==> src/rtl/array_arbiter_pkg.sv <==
// Shared types and helpers for the array arbiter.
// Slot numbering and the rotating-priority pick.
package array_arbiter_pkg;

  localparam int ADDR_N = 11;
  localparam int INT_N  = 32;

  typedef enum logic [1:0] {
    SLOT_W0 = 2'd0,
    SLOT_R0 = 2'd1,
    SLOT_W1 = 2'd2,
    SLOT_R1 = 2'd3
  } slot_e;

  typedef struct packed {
    logic       hit;
    logic [1:0] idx;
  } pick_t;

  // First eligible slot scanning ptr, ptr+1, ... (mod 4).
  function automatic pick_t rr_pick(
    input logic [3:0] elig,
    input logic [1:0] ptr
  );
    pick_t      res;
    logic [1:0] idx;
    res = '0;
    for (int i = 3; i >= 0; i--) begin
      idx = ptr + 2'(i);
      if (elig[idx]) begin
        res.hit = 1'b1;
        res.idx = idx;
      end
    end
    return res;
  endfunction

endpackage

==> src/rtl/array_arbiter_if.sv <==
// Client streams and array port of the arbiter.
// master = clients + array, slave = arbiter.
interface array_arbiter_if
  import array_arbiter_pkg::*;
#(
  parameter int AN = ADDR_N,
  parameter int DN = INT_N
);
  logic [AN-1:0] rA0, rA1;
  logic          rA0_valid, rA1_valid;
  logic          rA0_ready, rA1_ready;
  logic [DN-1:0] r0, r1;
  logic          r0_valid, r1_valid;
  logic          r0_ready, r1_ready;
  logic [AN-1:0] wA0, wA1;
  logic          wA0_valid, wA1_valid;
  logic          wA0_ready, wA1_ready;
  logic [DN-1:0] w0, w1;
  logic          w0_valid, w1_valid;
  logic          w0_ready, w1_ready;
  logic          b0_valid, b1_valid;
  logic          b0_ready, b1_ready;
  logic [AN-1:0] arr_addr;
  logic          arr_we;
  logic [DN-1:0] arr_di;
  logic [DN-1:0] arr_do;

  modport master (
    output rA0, rA0_valid, rA1, rA1_valid,
    input  rA0_ready, rA1_ready,
    input  r0, r0_valid, r1, r1_valid,
    output r0_ready, r1_ready,
    output wA0, wA0_valid, wA1, wA1_valid,
    input  wA0_ready, wA1_ready,
    output w0, w0_valid, w1, w1_valid,
    input  w0_ready, w1_ready,
    input  b0_valid, b1_valid,
    output b0_ready, b1_ready,
    input  arr_addr, arr_we, arr_di,
    output arr_do
  );

  modport slave (
    input  rA0, rA0_valid, rA1, rA1_valid,
    output rA0_ready, rA1_ready,
    output r0, r0_valid, r1, r1_valid,
    input  r0_ready, r1_ready,
    input  wA0, wA0_valid, wA1, wA1_valid,
    output wA0_ready, wA1_ready,
    input  w0, w0_valid, w1, w1_valid,
    output w0_ready, w1_ready,
    output b0_valid, b1_valid,
    input  b0_ready, b1_ready,
    output arr_addr, arr_we, arr_di,
    input  arr_do
  );

endinterface

==> src/rtl/array_client_port.sv <==
// Per-client response state: read in flight,
// read-data slot and write-acknowledge slot.
module array_client_port
  import array_arbiter_pkg::*;
#(
  parameter int DN = INT_N
) (
  input  logic          clk,
  input  logic          rst,
  input  logic          wr_gnt,
  input  logic          rd_gnt,
  input  logic          b_ready,
  input  logic          r_ready,
  input  logic [DN-1:0] arr_do,
  output logic          inflight,
  output logic          b_valid,
  output logic          r_valid,
  output logic [DN-1:0] r
);

  // A read occupies exactly one cycle while the array answers.
  always_ff @(posedge clk) begin
    if (rst) inflight <= 1'b0;
    else     inflight <= rd_gnt;
  end

  // Capture array data in the in-flight cycle; hold until taken.
  always_ff @(posedge clk) begin
    if (rst) begin
      r_valid <= 1'b0;
      r       <= '0;
    end else if (inflight) begin
      r_valid <= 1'b1;
      r       <= arr_do;
    end else if (r_ready) begin
      r_valid <= 1'b0;
    end
  end

  // Write acknowledge raised after each write grant.
  always_ff @(posedge clk) begin
    if (rst)          b_valid <= 1'b0;
    else if (wr_gnt)  b_valid <= 1'b1;
    else if (b_ready) b_valid <= 1'b0;
  end

endmodule

==> src/rtl/array_arbiter.sv <==
// Two-client, single-port array arbiter with
// rotating priority over four request slots.
module array_arbiter
  import array_arbiter_pkg::*;
#(
  parameter int AN = ADDR_N,
  parameter int DN = INT_N
) (
  input logic            clk,
  input logic            rst,
  array_arbiter_if.slave bus
);

  logic [3:0]    elig;
  logic [3:0]    gnt;
  logic [1:0]    ptr;
  pick_t         pick;
  logic [AN-1:0] addr_q;
  logic [DN-1:0] di_q;
  logic [1:0]    inflight;
  logic [1:0]    b_valid;
  logic [1:0]    r_valid;

  // Slot eligibility from request valids and response room.
  always_comb begin
    elig          = '0;
    elig[SLOT_W0] = bus.wA0_valid & bus.w0_valid
                  & (~b_valid[0] | bus.b0_ready);
    elig[SLOT_R0] = bus.rA0_valid & ~inflight[0]
                  & (~r_valid[0] | bus.r0_ready);
    elig[SLOT_W1] = bus.wA1_valid & bus.w1_valid
                  & (~b_valid[1] | bus.b1_ready);
    elig[SLOT_R1] = bus.rA1_valid & ~inflight[1]
                  & (~r_valid[1] | bus.r1_ready);
  end

  assign pick = rr_pick(elig, ptr);

  // One-hot grant, suppressed during reset.
  always_comb begin
    gnt = '0;
    if (pick.hit && !rst) gnt[pick.idx] = 1'b1;
  end

  assign bus.wA0_ready = gnt[SLOT_W0];
  assign bus.w0_ready  = gnt[SLOT_W0];
  assign bus.rA0_ready = gnt[SLOT_R0];
  assign bus.wA1_ready = gnt[SLOT_W1];
  assign bus.w1_ready  = gnt[SLOT_W1];
  assign bus.rA1_ready = gnt[SLOT_R1];

  // Priority moves past the last winner; idle cycles keep it.
  always_ff @(posedge clk) begin
    if (rst)       ptr <= 2'd0;
    else if (|gnt) ptr <= pick.idx + 2'd1;
  end

  // Array port mux; address and data hold when idle.
  always_comb begin
    bus.arr_addr = addr_q;
    bus.arr_di   = di_q;
    bus.arr_we   = 1'b0;
    unique case (1'b1)
      gnt[SLOT_W0]: begin
        bus.arr_addr = bus.wA0;
        bus.arr_di   = bus.w0;
        bus.arr_we   = 1'b1;
      end
      gnt[SLOT_R0]: bus.arr_addr = bus.rA0;
      gnt[SLOT_W1]: begin
        bus.arr_addr = bus.wA1;
        bus.arr_di   = bus.w1;
        bus.arr_we   = 1'b1;
      end
      gnt[SLOT_R1]: bus.arr_addr = bus.rA1;
      default: ;
    endcase
  end

  // Remember the last presented address and data.
  always_ff @(posedge clk) begin
    if (rst) begin
      addr_q <= '0;
      di_q   <= '0;
    end else begin
      addr_q <= bus.arr_addr;
      di_q   <= bus.arr_di;
    end
  end

  array_client_port #(.DN(DN)) u_port0 (
    .clk      (clk),
    .rst      (rst),
    .wr_gnt   (gnt[SLOT_W0]),
    .rd_gnt   (gnt[SLOT_R0]),
    .b_ready  (bus.b0_ready),
    .r_ready  (bus.r0_ready),
    .arr_do   (bus.arr_do),
    .inflight (inflight[0]),
    .b_valid  (b_valid[0]),
    .r_valid  (r_valid[0]),
    .r        (bus.r0)
  );

  array_client_port #(.DN(DN)) u_port1 (
    .clk      (clk),
    .rst      (rst),
    .wr_gnt   (gnt[SLOT_W1]),
    .rd_gnt   (gnt[SLOT_R1]),
    .b_ready  (bus.b1_ready),
    .r_ready  (bus.r1_ready),
    .arr_do   (bus.arr_do),
    .inflight (inflight[1]),
    .b_valid  (b_valid[1]),
    .r_valid  (r_valid[1]),
    .r        (bus.r1)
  );

  assign bus.b0_valid = b_valid[0];
  assign bus.b1_valid = b_valid[1];
  assign bus.r0_valid = r_valid[0];
  assign bus.r1_valid = r_valid[1];

endmodule

==> src/flat_wrapper.sv <==
// flat-port wrapper written by rule: the top's interface ports become plain ports
module array_arbiter_flat import array_arbiter_pkg::*;
#(
  parameter int AN = ADDR_N,
  parameter int DN = INT_N
)
  (clk, rst, bus_rA0, bus_rA0_valid, bus_rA1, bus_rA1_valid, bus_rA0_ready, bus_rA1_ready, bus_r0, bus_r0_valid, bus_r1, bus_r1_valid, bus_r0_ready, bus_r1_ready, bus_wA0, bus_wA0_valid, bus_wA1, bus_wA1_valid, bus_wA0_ready, bus_wA1_ready, bus_w0, bus_w0_valid, bus_w1, bus_w1_valid, bus_w0_ready, bus_w1_ready, bus_b0_valid, bus_b1_valid, bus_b0_ready, bus_b1_ready, bus_arr_addr, bus_arr_we, bus_arr_di, bus_arr_do);
  array_arbiter_if #(.AN(AN), .DN(DN)) bus_i ();
  input logic clk;
  input logic rst;
  input wire logic [$bits(bus_i.rA0)-1:0] bus_rA0;
  input wire logic [$bits(bus_i.rA0_valid)-1:0] bus_rA0_valid;
  input wire logic [$bits(bus_i.rA1)-1:0] bus_rA1;
  input wire logic [$bits(bus_i.rA1_valid)-1:0] bus_rA1_valid;
  output wire logic [$bits(bus_i.rA0_ready)-1:0] bus_rA0_ready;
  output wire logic [$bits(bus_i.rA1_ready)-1:0] bus_rA1_ready;
  output wire logic [$bits(bus_i.r0)-1:0] bus_r0;
  output wire logic [$bits(bus_i.r0_valid)-1:0] bus_r0_valid;
  output wire logic [$bits(bus_i.r1)-1:0] bus_r1;
  output wire logic [$bits(bus_i.r1_valid)-1:0] bus_r1_valid;
  input wire logic [$bits(bus_i.r0_ready)-1:0] bus_r0_ready;
  input wire logic [$bits(bus_i.r1_ready)-1:0] bus_r1_ready;
  input wire logic [$bits(bus_i.wA0)-1:0] bus_wA0;
  input wire logic [$bits(bus_i.wA0_valid)-1:0] bus_wA0_valid;
  input wire logic [$bits(bus_i.wA1)-1:0] bus_wA1;
  input wire logic [$bits(bus_i.wA1_valid)-1:0] bus_wA1_valid;
  output wire logic [$bits(bus_i.wA0_ready)-1:0] bus_wA0_ready;
  output wire logic [$bits(bus_i.wA1_ready)-1:0] bus_wA1_ready;
  input wire logic [$bits(bus_i.w0)-1:0] bus_w0;
  input wire logic [$bits(bus_i.w0_valid)-1:0] bus_w0_valid;
  input wire logic [$bits(bus_i.w1)-1:0] bus_w1;
  input wire logic [$bits(bus_i.w1_valid)-1:0] bus_w1_valid;
  output wire logic [$bits(bus_i.w0_ready)-1:0] bus_w0_ready;
  output wire logic [$bits(bus_i.w1_ready)-1:0] bus_w1_ready;
  output wire logic [$bits(bus_i.b0_valid)-1:0] bus_b0_valid;
  output wire logic [$bits(bus_i.b1_valid)-1:0] bus_b1_valid;
  input wire logic [$bits(bus_i.b0_ready)-1:0] bus_b0_ready;
  input wire logic [$bits(bus_i.b1_ready)-1:0] bus_b1_ready;
  output wire logic [$bits(bus_i.arr_addr)-1:0] bus_arr_addr;
  output wire logic [$bits(bus_i.arr_we)-1:0] bus_arr_we;
  output wire logic [$bits(bus_i.arr_di)-1:0] bus_arr_di;
  input wire logic [$bits(bus_i.arr_do)-1:0] bus_arr_do;
  assign bus_i.rA0 = bus_rA0;
  assign bus_i.rA0_valid = bus_rA0_valid;
  assign bus_i.rA1 = bus_rA1;
  assign bus_i.rA1_valid = bus_rA1_valid;
  assign bus_rA0_ready = bus_i.rA0_ready;
  assign bus_rA1_ready = bus_i.rA1_ready;
  assign bus_r0 = bus_i.r0;
  assign bus_r0_valid = bus_i.r0_valid;
  assign bus_r1 = bus_i.r1;
  assign bus_r1_valid = bus_i.r1_valid;
  assign bus_i.r0_ready = bus_r0_ready;
  assign bus_i.r1_ready = bus_r1_ready;
  assign bus_i.wA0 = bus_wA0;
  assign bus_i.wA0_valid = bus_wA0_valid;
  assign bus_i.wA1 = bus_wA1;
  assign bus_i.wA1_valid = bus_wA1_valid;
  assign bus_wA0_ready = bus_i.wA0_ready;
  assign bus_wA1_ready = bus_i.wA1_ready;
  assign bus_i.w0 = bus_w0;
  assign bus_i.w0_valid = bus_w0_valid;
  assign bus_i.w1 = bus_w1;
  assign bus_i.w1_valid = bus_w1_valid;
  assign bus_w0_ready = bus_i.w0_ready;
  assign bus_w1_ready = bus_i.w1_ready;
  assign bus_b0_valid = bus_i.b0_valid;
  assign bus_b1_valid = bus_i.b1_valid;
  assign bus_i.b0_ready = bus_b0_ready;
  assign bus_i.b1_ready = bus_b1_ready;
  assign bus_arr_addr = bus_i.arr_addr;
  assign bus_arr_we = bus_i.arr_we;
  assign bus_arr_di = bus_i.arr_di;
  assign bus_i.arr_do = bus_arr_do;
  array_arbiter #(.AN(AN), .DN(DN)) u_core (.clk(clk), .rst(rst), .bus(bus_i));
endmodule
==> config.mk <==
export PLATFORM = asap7
export DESIGN_NAME = array_arbiter_flat
export DESIGN_NICKNAME = d
export VERILOG_FILES = /design/src/rtl/array_arbiter_pkg.sv /design/src/rtl/array_arbiter_if.sv /design/src/rtl/array_client_port.sv /design/src/rtl/array_arbiter.sv /design/src/flat_wrapper.sv
export SDC_FILE = /design/constraint.sdc
export NUM_CORES = 1
export LEC_CHECK = 0
export ABC_AREA = 0
export BUFFER_PORTS_ARGS = -buffer_cell BUFx2_ASAP7_75t_R
export CAP_MARGIN = 15
export CORE_ASPECT_RATIO = 0.6
export CORE_MARGIN = 3
export CORE_UTILIZATION = 47
export CORNER = WC
export DETAILED_ROUTE_END_ITERATION = 10
export PLACE_DENSITY_LB_ADDON = 0.1
export SLEW_MARGIN = 20
export SYNTH_ARGS = -nofsm -noshare
export SYNTH_HDL_FRONTEND = slang
export SYNTH_HIERARCHICAL = 1
export SYNTH_MINIMUM_KEEP_SIZE = 0
export SYNTH_SLANG_ARGS = --single-unit
==> constraint.sdc <==
# times in ps, capacitances in fF
create_clock -name clk -period 530 [get_ports clk]
set_input_delay 26.5 -clock clk [delete_from_list [all_inputs] [get_ports clk]]
set_output_delay 26.5 -clock clk [all_outputs]
set_load 3 [all_outputs]
==> results of run 1 <==
==> critical path, cell delays in order (launching register included) <==
cell	delay, ps
DFFHQNx2	96
INVx2	20
AO211x2	46
AND4x2	68
NOR2x2	26
NAND2x2	25
INVx3	21
BUFx6f	36
AO32x1	57
AO21x2	43
BUFx6f	29
==> kinds of logic (layout without fill, tap and decap cells) <==
| logic type | count (synthesis) | after routing | synth area share |
|---|---|---|---|
| compound gates | 220 | 221 | 0.2954 |
| xor+xnor | 1 | 1 | 0.001692 |
| buf+inv | 244 | 657 | 0.2007 |
| flops | 115 | 115 | 0.3537 |
| simple gates | 156 | 156 | 0.1484 |
==> flip-flops by register name, indices dropped and copies added, names as in the netlist <==
signal,flops
u_core/u_port1/inflight,1
u_core/u_port0/b_valid,1
u_core/u_port0/r,32
u_core/u_port1/b_valid,1
u_core/ptr,2
u_core/u_port1/r_valid,1
u_core/u_port1/r,32
u_core/u_port0/r_valid,1
u_core/u_port0/inflight,1
u_core/addr_q,11
u_core/di_q,32
==> layout make-up <==
class,instances,area share
multi-input combinational,378,0.3312
timing repair buffer,501,0.3050
sequential,115,0.2619
inverter,125,0.04345
clock buffer,25,0.03708
tap,78,0.01775
clock inverter,6,0.003640
==> per-stage QoR <==
step | hold slack (ps) | setup TNS, ps
2_1_floorplan | 21.36 | 0
3_3_place_gp | 76.46 | 0
3_5_place_dp | 76.10 | 0
4_1_cts | 0.2741 | -3783
5_1_grt | 0.6310 | -4733
6_report | 3.253 | -3576
==> power by group through the flow <==
| stage | Clock (mW) | Combinational [mW] | Sequential, mW |
|---|---|---|---|
| floorplan | 0 | 0.240 | 0.274 |
| global placement | 0 | 0.298 | 0.274 |
| detailed placement | 0 | 0.300 | 0.275 |
| CTS | 0.235 | 0.352 | 0.268 |
| global route | 0.244 | 0.382 | 0.270 |
| finish | 0.234 | 0.363 | 0.269 |
==> worst max path at each step <==
| stage | from | to | slack, ps | cells after the start |
|---|---|---|---|---|
| 2_1_floorplan | u_core/u_port0/inflight | bus_arr_addr[10] | 0.4 | 10 |
| 3_3_place_gp | u_core/u_port1/b_valid | bus_arr_addr[1] | 23 | 10 |
| 3_5_place_dp | u_core/u_port1/b_valid | bus_arr_addr[1] | 19 | 10 |
| 4_1_cts | u_core/u_port0/inflight | bus_arr_addr[1] | -89 | 10 |
| 5_1_grt | u_core/u_port0/inflight | bus_arr_addr[2] | -109 | 10 |
| 6_report | u_core/u_port0/inflight | bus_arr_addr[2] | -88 | 10 |
==> cells in the mapped netlist <==
| library cell | count | share of area |
|---|---|---|
| AO21x1 | 13 | 0.012 |
| OA211x2 | 97 | 0.12 |
| OA21x2 | 9 | 0.0097 |
| INVx1 | 122 | 0.056 |
| OR3x1 | 8 | 0.0074 |
| OAI21x1 | 2 | 0.0025 |
| AO221x1 | 3 | 0.0046 |
| OR2x2 | 64 | 0.059 |
| NOR2x1 | 4 | 0.0037 |
| AO211x2 | 2 | 0.0049 |
| OA221x2 | 1 | 0.0025 |
| AO22x1 | 7 | 0.0097 |
| NAND2x2 | 1 | 0.0015 |
| AO22x2 | 7 | 0.011 |
| AO32x1 | 8 | 0.0098 |
| BUFx5 | 1 | 0.0012 |
| BUFx6f | 63 | 0.097 |
| INVx2 | 3 | 0.0018 |
| NOR2x2 | 1 | 0.0015 |
| NAND2x1 | 36 | 0.033 |
| BUFx2 | 41 | 0.032 |
| AO21x2 | 1 | 0.0011 |
| AND2x2 | 9 | 0.0083 |
| AOI21x1 | 33 | 0.041 |
| XNOR2x2 | 1 | 0.0017 |
| AND3x1 | 13 | 0.012 |
| OA22x2 | 1 | 0.0015 |
| AND4x2 | 1 | 0.0012 |
| DFFHQNx1 | 115 | 0.35 |
| AND4x1 | 19 | 0.020 |
| AOI211x1 | 36 | 0.066 |
| BUFx3 | 14 | 0.013 |
==> per-layer routing <==
| layer | share of wire | wire length (um) | global-route usage |
|---|---|---|---|
| M7 | 0 | 0 | 0 |
| M6 | 0 | 0 | 0 |
| M5 | 0.14 | 420 | 0.06753 |
| M4 | 0.13 | 417 | 0.05579 |
| M3 | 0.40 | 1232 | 0.1475 |
| M2 | 0.33 | 1037 | 0.1650 |
==> what timing repair did <==
item / in CTS / in global routing
endpoints found under the setup margin: 49 / 57
pin swaps: 4 / 3
endpoints found under the hold margin: 112 / 7
gates resized for setup: 64 / 16
hold buffers: 173 / 7
gates cloned: 2 / 2
setup buffers: 8 / 6
==> cell usage in the layout (no fill, tap or decap), drive strengths merged, types with 13 or more instances in the layout <==
cell type  netlist  layout
AO22            14      14
OA211           97      97
AOI21           33      33
INV            125     131
AND3            13      13
AO21            14      14
AND4            20      20
OR2             64      64
DFFHQN         115     115
NAND2           37      37
AOI211          36      36
BUF            119     526
==> flow_summary.ini, run 1 <==
[status]
status = finished, violations left
violations = setup timing

[timing]
finalCriticalPeriod_ps = 617.6
finalSetupViolations = 48
max_freq_mhz = 1619
hold_viol_final = 0
finClkSkew_ps = 6.683
rsz0062_at_grt = yes
fin_crit_sh = 1.165
maxSlewHeadroom = 0.4364
worstMarginPinSlew_ps = 180.4
setup_slack_ps = -87.61
slew_viol_final = 0

[detailed_routing]
drc = 0
finalWirelength_mm = 3.109
first_pass_iters = 3
vias = 8335
vias_per_cell = 6.787
antenna_left = 0
drt_iter0_markers = 192
wl_per_cell_um = 2.532

[critical_path]
ff2ff_path_depth = 11
start_kind = flop
r2r_end = u_core/di_q[29]
critPathKind = flop to primary output
rr_startpoint = u_core/u_port0/inflight
cp_max_fo = 13
endpoint_kind = primary output
cp_data_arrival_time_ps = 591
required_ps = 503
reg2reg_slack_ps = 16

[floorplanning]
die-area_um2 = 413.7
die_w_um = 24.33
ios = 270
start_util = 0.4918
core_area_um2 = 192.8
std_cell_rows = 39
die_y_um = 17

[layout]
syn2layout_area_growth_pct = 35.21
drive_gt1_frac = 0.6443
antennaDiodeCount = 0
regArea_um2 = 33.56
final_cells = 1228
fillers = 957
final_core_util = 0.6649
multiInputGateArea_um2 = 42.46
stdcell_area_um2 = 128.2
finalNetCount = 1290

[hold_path]
worstHoldPathCells = 5
min_to = u_core/di_q[17]
min_from = bus_w1[17]
hold_class = primary input to flop

[global_route]
grt_overflow = 0
grt_pass1_vias = 8020
grt_first_pass_wirelength_mm = 4.469
grt_use_total = 0.08720
grt_max_degree = 38

[pwr]
seq_power_share = 0.310
power_frac_clock = 0.271
peakVddDrop_mv = 2.366
intPower_mw = 0.5838
p_switching_mw = 0.2808
p_per_area_nw_per_um2 = 6759
leakage_nw = 1776
p_comb_frac = 0.419
sw_frac_of_total = 0.3241
power.total_mw = 0.8663

[placed_design]
placedCellCount = 999
place.gp.congestion = 0.5828
io_buffers = 269
dp_worst_setup_slack_ps = 18.68
dp_hpwl_mm = 2.287
post_dp_cell_area_um2 = 106.2

[logic_synthesis]
syn-num-nets = 888
seq_area_frac_synth = 0.3537
synth.distinct_cells = 32
synthCells = 736
syn_avg_cell_area_um2 = 0.1288
synth-seq-cells = 115
syn_area_um2 = 94.80
yosys_warnings = 35

[cts]
cts_tree = done
cts_buffers = 17
htreeDepth = 4
clockBufferDepth = 2
cts-root-buf = BUFx4
clk_pin_slew_ps = 21
cts_sinks = 115
clk_latency_ps = 122

[job]
cap_violations = 0
No activity file was read; power rests on OpenSTA's default activity.
==> inputs of run 2 (changes only) <==
--- a/config.mk
+++ b/config.mk
@@ -12,3 +12,3 @@
 export CORE_MARGIN = 3
-export CORE_UTILIZATION = 47
+export CORE_UTILIZATION = 52
 export CORNER = WC
==> constraint.sdc (replaced) <==
# times in ps, capacitances in fF
create_clock -name clk -period 570 [get_ports clk]
set_input_delay 57 -clock clk [delete_from_list [all_inputs] [get_ports clk]]
set_output_delay 57 -clock clk [all_outputs]
set_load 3 [all_outputs]
==> flow_summary.ini, run 2 (synthesized netlist as in run 1, its figures left out) <==
[critical_path]
endpoint_kind = primary output
rr_startpoint = u_core/u_port0/r_valid
cp-startpoint = u_core/u_port0/r_valid
start_kind = flop
ff2ff_path_depth = 11
required_ps = 513
cp_max_fo = 10
critPathKind = flop to primary output
path_buf_inv = 5
r2r_end = u_core/di_q[31]
endpoint = bus_arr_addr[6]
worst_path_largest_cell_delay_ps = 81
cp_num_cells = 11
crit_chain = INVx1 -> AO211x2 -> BUFx3 -> NAND2x2 -> OAI21x1 -> NAND2x2 -> INVx4 -> BUFx6f -> AO32x1 -> AO21x1 -> BUFx3
cp_top_family = compound AO/OA/AOI/OAI gates
cp_slowest_cell = DFFHQNx1
reg2reg_slack_ps = 75
cp_data_arrival_time_ps = 595

[floorplanning]
std_cell_rows = 37
start_util = 0.5457
die_w_um = 23.43
ios = 270
die_y_um = 16.46
core_area_um2 = 173.7
die-area_um2 = 385.7

[layout]
finalNetCount = 1133
reg.largest.list = u_core/di_q: 32 flops, u_core/u_port0/r: 32 flops, u_core/u_port1/r: 32 flops
stdcell_area_um2 = 118.1
syn2layout_area_growth_pct = 24.61
antennaDiodeCount = 0
drive_gt1_frac = 0.5855
final_cells = 1068
mostFrequentLayoutCell = BUFx2
final_core_util = 0.6800
mostFrequentLayoutCells = BUFx2 (277), INVx1 (120), DFFHQNx1 (115)

[pwr]
peakVddDrop_mv = 2.349
p_comb_frac = 0.376
intPower_mw = 0.5507
seq_power_share = 0.307
leakage_nw = 1615
sw_frac_of_total = 0.3203
p_switching_mw = 0.2602
p_per_area_nw_per_um2 = 6878
power_frac_clock = 0.318

[timing]
finClkSkew_ps = 7.983
worstMarginPinSlew_ps = 178.9
maxSlewHeadroom = 0.4410
finalCriticalPeriod_ps = 652.1
slew_viol_final = 0
fin_crit_sh = 1.144
max_freq_mhz = 1534
hold_viol_final = 0
rsz0062_at_grt = yes
timing.hold.ws_ps = 3.702
finalSetupViolations = 49
setup_slack_ps = -82.06

[cts]
cts_tree = done
clockBufferDepth = 2
htreeDepth = 4
cts_sinks = 115
clk_latency_ps = 122
clk_pin_slew_ps = 22
cts-root-buf = BUFx4
cts_buffers = 17

[detailed_routing]
wl_per_cell_um = 2.740
vias_per_cell = 7.092
drc = 0
vias = 7574
finalWirelength_mm = 2.926
antenna_left = 0
drt_iter0_markers = 190
first_pass_iters = 4

[global_route]
grt_use_total = 0.08531
grt_first_pass_wirelength_mm = 4.061
grt_overflow = 0
grt_pass1_vias = 6936
grt_max_degree = 65

[placed_design]
dp_hpwl_mm = 2.261
io_buffers = 269
post_dp_cell_area_um2 = 105.0
placedCellCount = 978
place.gp.congestion = 0.5641

[status]
status = finished, violations left
violations = setup timing

[hold_path]
min_from = rst
hold_class = primary input to flop

[job]
cap_violations = 0
==> run 2: tightest hold or removal path, stage by stage <==
cell      delay (ps)
BUFx2             38
BUFx2             37
AOI211x1          13
==> run 2: what timing repair did <==
action | in CTS | in global routing
setup endpoints to repair | 49 | 49
gates resized for setup | 52 | 36
pin swaps | 14 | 11
setup buffers | 6 | 17
cloned | 0 | 5
hold endpoints to repair | 13 | 16
hold buffers | 16 | 16
==> run 2: worst min-delay path by stage <==
| stage | endpoint | slack, ps | depth (start not counted) |
|---|---|---|---|
| after floorplan | u_core/u_port0/r_valid | 52 | 1 |
| after global placement | u_core/di_q[12] | 90 | 1 |
| after detailed placement | u_core/di_q[20] | 89 | 1 |
| after CTS | u_core/di_q[19] | 0.4 | 4 |
| after global routing | u_core/u_port1/r_valid | 0.005 | 3 |
| final | u_core/ptr[0] | 4 | 3 |
==> run 2: layout make-up <==
type	count	area, um2
Timing Repair Buffer	343	27.40
Clock buffer	24	5.555
Tap cell	74	2.158
Fill cell	902	55.58
Inverter	125	5.570
Clock inverter	8	1.035
Sequential cell	115	33.53
Multi-Input combinational cell	379	42.88
==> run 2: metrics by stage <==
step	setup WS (ps)	setup TNS (ps)	power [mW]
floorplan	-3.531	-36.85	0.4748
global placement	27.80	0	0.5229
detailed placement	22.65	0	0.5258
CTS	-86.04	-3666	0.7957
global route	-105.9	-4590	0.8396
finish	-82.06	-3346	0.8125
==> run 2: power groups by stage <==
stage / clock, mW / sequential (mW) / combinational (mW)
6_report: 0.258 / 0.249 / 0.305
5_1_grt: 0.268 / 0.250 / 0.321
2_1_floorplan: 0 / 0.255 / 0.220
3_5_place_dp: 0 / 0.255 / 0.270
3_3_place_gp: 0 / 0.255 / 0.268
4_1_cts: 0.260 / 0.249 / 0.287
==> run 2: metal layers <==
layer / GRT usage / vias to the layer above / routed length [um]
M7: 0 / - / 0
M6: 0 / 0 / 0
M5: 0.06001 / 2 / 347
M4: 0.07113 / 194 / 481
M3: 0.1379 / 661 / 1123
M2: 0.1586 / 3793 / 974
M1: - / 2924 / -
==> inputs of run 3 (changes only) <==
Settings changed: ABC_AREA 0 to 1, CORE_UTILIZATION 52 to 53.
==> flow_summary.ini, run 3 <==
[detailed_routing]
drc = 0
wl_m3_mm = 1.441
wl_per_cell_um = 2.267
finalWirelength_mm = 3.369
antenna_left = 0
vias_per_cell = 6.218
vias = 9240
first_pass_iters = 4
wl_m2_mm = 1.055
drt_iter0_markers = 104
routed-wl-m4_um = 524

[global_route]
grt_use_total = 0.09352
grt_max_degree = 66
grt_pass1_vias = 8621
grt_overflow = 0
grt_first_pass_wirelength_mm = 4.782

[layout]
final_cells = 1486
mostFrequentLayoutCells = BUFx2 (465), INVx1 (162), DFFHQNx1 (113)
mostFrequentLayoutCell = BUFx2
final_core_util = 0.8157
drive_gt1_frac = 0.5710
antennaDiodeCount = 0
syn2layout_area_growth_pct = 47.41
finalNetCount = 1547
regArea_um2 = 33.59
multiInputGateArea_um2 = 60.17
reg.largest.list = u_core/di_q: 32 flops, u_core/u_port0/r: 32 flops, u_core/u_port1/r: 32 flops
fillers = 863

[logic_synthesis]
ys_top_cells_by_count = INVx1 (169), DFFHQNx1 (115), NAND2x1 (95)
synth.most_common_cell = INVx1
synth_async_sr_flop_share = 0
synth_top_area_frac = 0.3153
synth-seq-cells = 115
synthCells = 842
seq_area_frac_synth = 0.3153
synth.distinct_cells = 28
yosys-top-cells-area = DFFHQNx1 (32%), OAI21x1 (9.9%), NOR2x2 (8.2%), NAND2x1 (7.8%), INVx1 (7.0%)
yosys.area.top_type = DFFHQNx1
syn_avg_cell_area_um2 = 0.1263
ys.flop_type = DFFHQNx1
syn-num-nets = 994
yosys_warnings = 35
syn_area_um2 = 106.3

[critical_path]
critPathKind = flop to primary output
required_ps = 513
cp_slowest_cell = DFFHQNx3
ff2ff_path_depth = 16
cp_top_family = simple AND/OR/NAND/NOR gates
path_buf_inv = 6
r2r_end = u_core/addr_q[3]
worst_path_largest_cell_delay_ps = 117
start_kind = flop
endpoint_kind = primary output
path_common_cell = NAND2x1
cp_data_arrival_time_ps = 670
rr_startpoint = u_core/u_port1/inflight
crit_chain = INVx5 -> INVx2 -> NAND2x2 -> OAI21x1 -> NAND2x1 -> NAND3x1 -> NAND2x1 -> INVx1 -> NOR2x1 -> OAI21x1 -> BUFx6f -> NOR2x2 -> BUFx12f -> NAND2x1 -> NAND2x1 -> BUFx3
reg2reg_slack_ps = -12
cp_max_fo = 8

[timing]
finalCriticalPeriod_ps = 726.7
hold_viol_final = 0
fin_crit_sh = 1.275
setup_slack_ps = -156.7
finClkSkew_ps = 7.061
max_freq_mhz = 1376
slew_viol_final = 0
timing.hold.ws_ps = 3.367
rsz0062_at_grt = yes
maxSlewHeadroom = 0.2983
worstMarginPinSlew_ps = 224.5
finalSetupViolations = 56

[pwr]
peakVddDrop_mv = 5.250
p_comb_frac = 0.673
power.total_mw = 1.778
p_per_area_nw_per_um2 = 11340
intPower_mw = 1.022
sw_frac_of_total = 0.4238
power_frac_clock = 0.138
seq_power_share = 0.190
leakage_nw = 2210
p_switching_mw = 0.7535

[floorplanning]
core_area_um2 = 192.2
die-area_um2 = 412.2
die_y_um = 16.97
std_cell_rows = 39
die_w_um = 24.29
ios = 270
start_util = 0.5533

[placed_design]
place.gp.congestion = 0.5752
dp_worst_setup_slack_ps = -23.09
dp_hpwl_mm = 2.451
placedCellCount = 1273
io_buffers = 269

[hold_path]
worstHoldPathCells = 4
min_to = u_core/di_q[12]
hold_class = primary input to flop
min_from = bus_w0[12]

[cts]
cts_sinks = 115
cts_buffers = 17
cts_tree = done
cts-root-buf = BUFx4
htreeDepth = 4
clk_latency_ps = 124
clk_pin_slew_ps = 21
clockBufferDepth = 2

[job]
cap_violations = 0

[status]
violations = setup timing
status = finished, violations left
run 3: area by class of cell:
cell class	count	area share
tap	78	0.01451
clock inverter	8	0.004185
clock buffer	24	0.03367
sequential	115	0.2143
multi-input combinational	507	0.3838
timing repair buffer	580	0.2976
inverter	174	0.05190
run 3: metal layers:
| layer | part of all wire | vias up | global-route usage |
|---|---|---|---|
| M2 | 0.31 | 4668 | 0.1763 |
| M4 | 0.16 | 251 | 0.06869 |
| M1 | - | 3669 | - |
| M5 | 0.10 | 4 | 0.05969 |
| M7 | 0 | - | 0 |
| M6 | 0.00089 | 0 | 0 |
| M3 | 0.43 | 648 | 0.1610 |
run 3: worst max path at each step:
stage          depth (start not counted)              end                     from  slack (ps)
2_1_floorplan                         14   bus_arr_di[22]  u_core/u_port1/inflight         -69
3_3_place_gp                          15  bus_arr_addr[7]  u_core/u_port1/inflight         -23
3_5_place_dp                          13  bus_arr_addr[4]            u_core/ptr[0]         -23
4_1_cts                               16  bus_arr_addr[6]  u_core/u_port1/inflight        -149
5_1_grt                               16    bus_arr_di[2]  u_core/u_port1/inflight        -184
6_report                              16   bus_arr_di[19]  u_core/u_port1/inflight        -157
run 3: tightest hold or removal path: stages:
cell and delay, ps:
BUFx2 23, BUFx2 28, AOI22x1 21, AOI21x1 18
run 3: kinds of logic after synthesis:
logic type,after synthesis,share of synthesized area
compound gates,181,0.2069
xor+xnor,1,0.001508
buf+inv,220,0.1435
flops,115,0.3153
simple gates,325,0.3327
run 3: power by group through the flow:
stage | clock network (mW) | registers (mW) | logic, mW
5_1_grt | 0.253 | 0.340 | 1.25
4_1_cts | 0.245 | 0.336 | 1.10
3_3_place_gp | 0 | 0.342 | 1.02
6_report | 0.245 | 0.337 | 1.20
2_1_floorplan | 0 | 0.339 | 0.743
3_5_place_dp | 0 | 0.343 | 1.02
run 3: repair_timing:
action                                 in CTS  in global routing
endpoints found under the hold margin     100                 11
gates cloned                                1                  4
setup endpoints to repair                  50                 88
setup buffers                               8                 28
resized for setup                          72                 82
hold buffers                              143                  7
pin swaps                                   8                 55
run 3: through the flow:
step	TNS [ps]	cell area, um2
floorplan	-3062	107.2
global placement	-530.9	132.4
detailed placement	-570.0	132.4
CTS	-6788	151.3
global route	-9051	156.8
finish	-7204	156.8
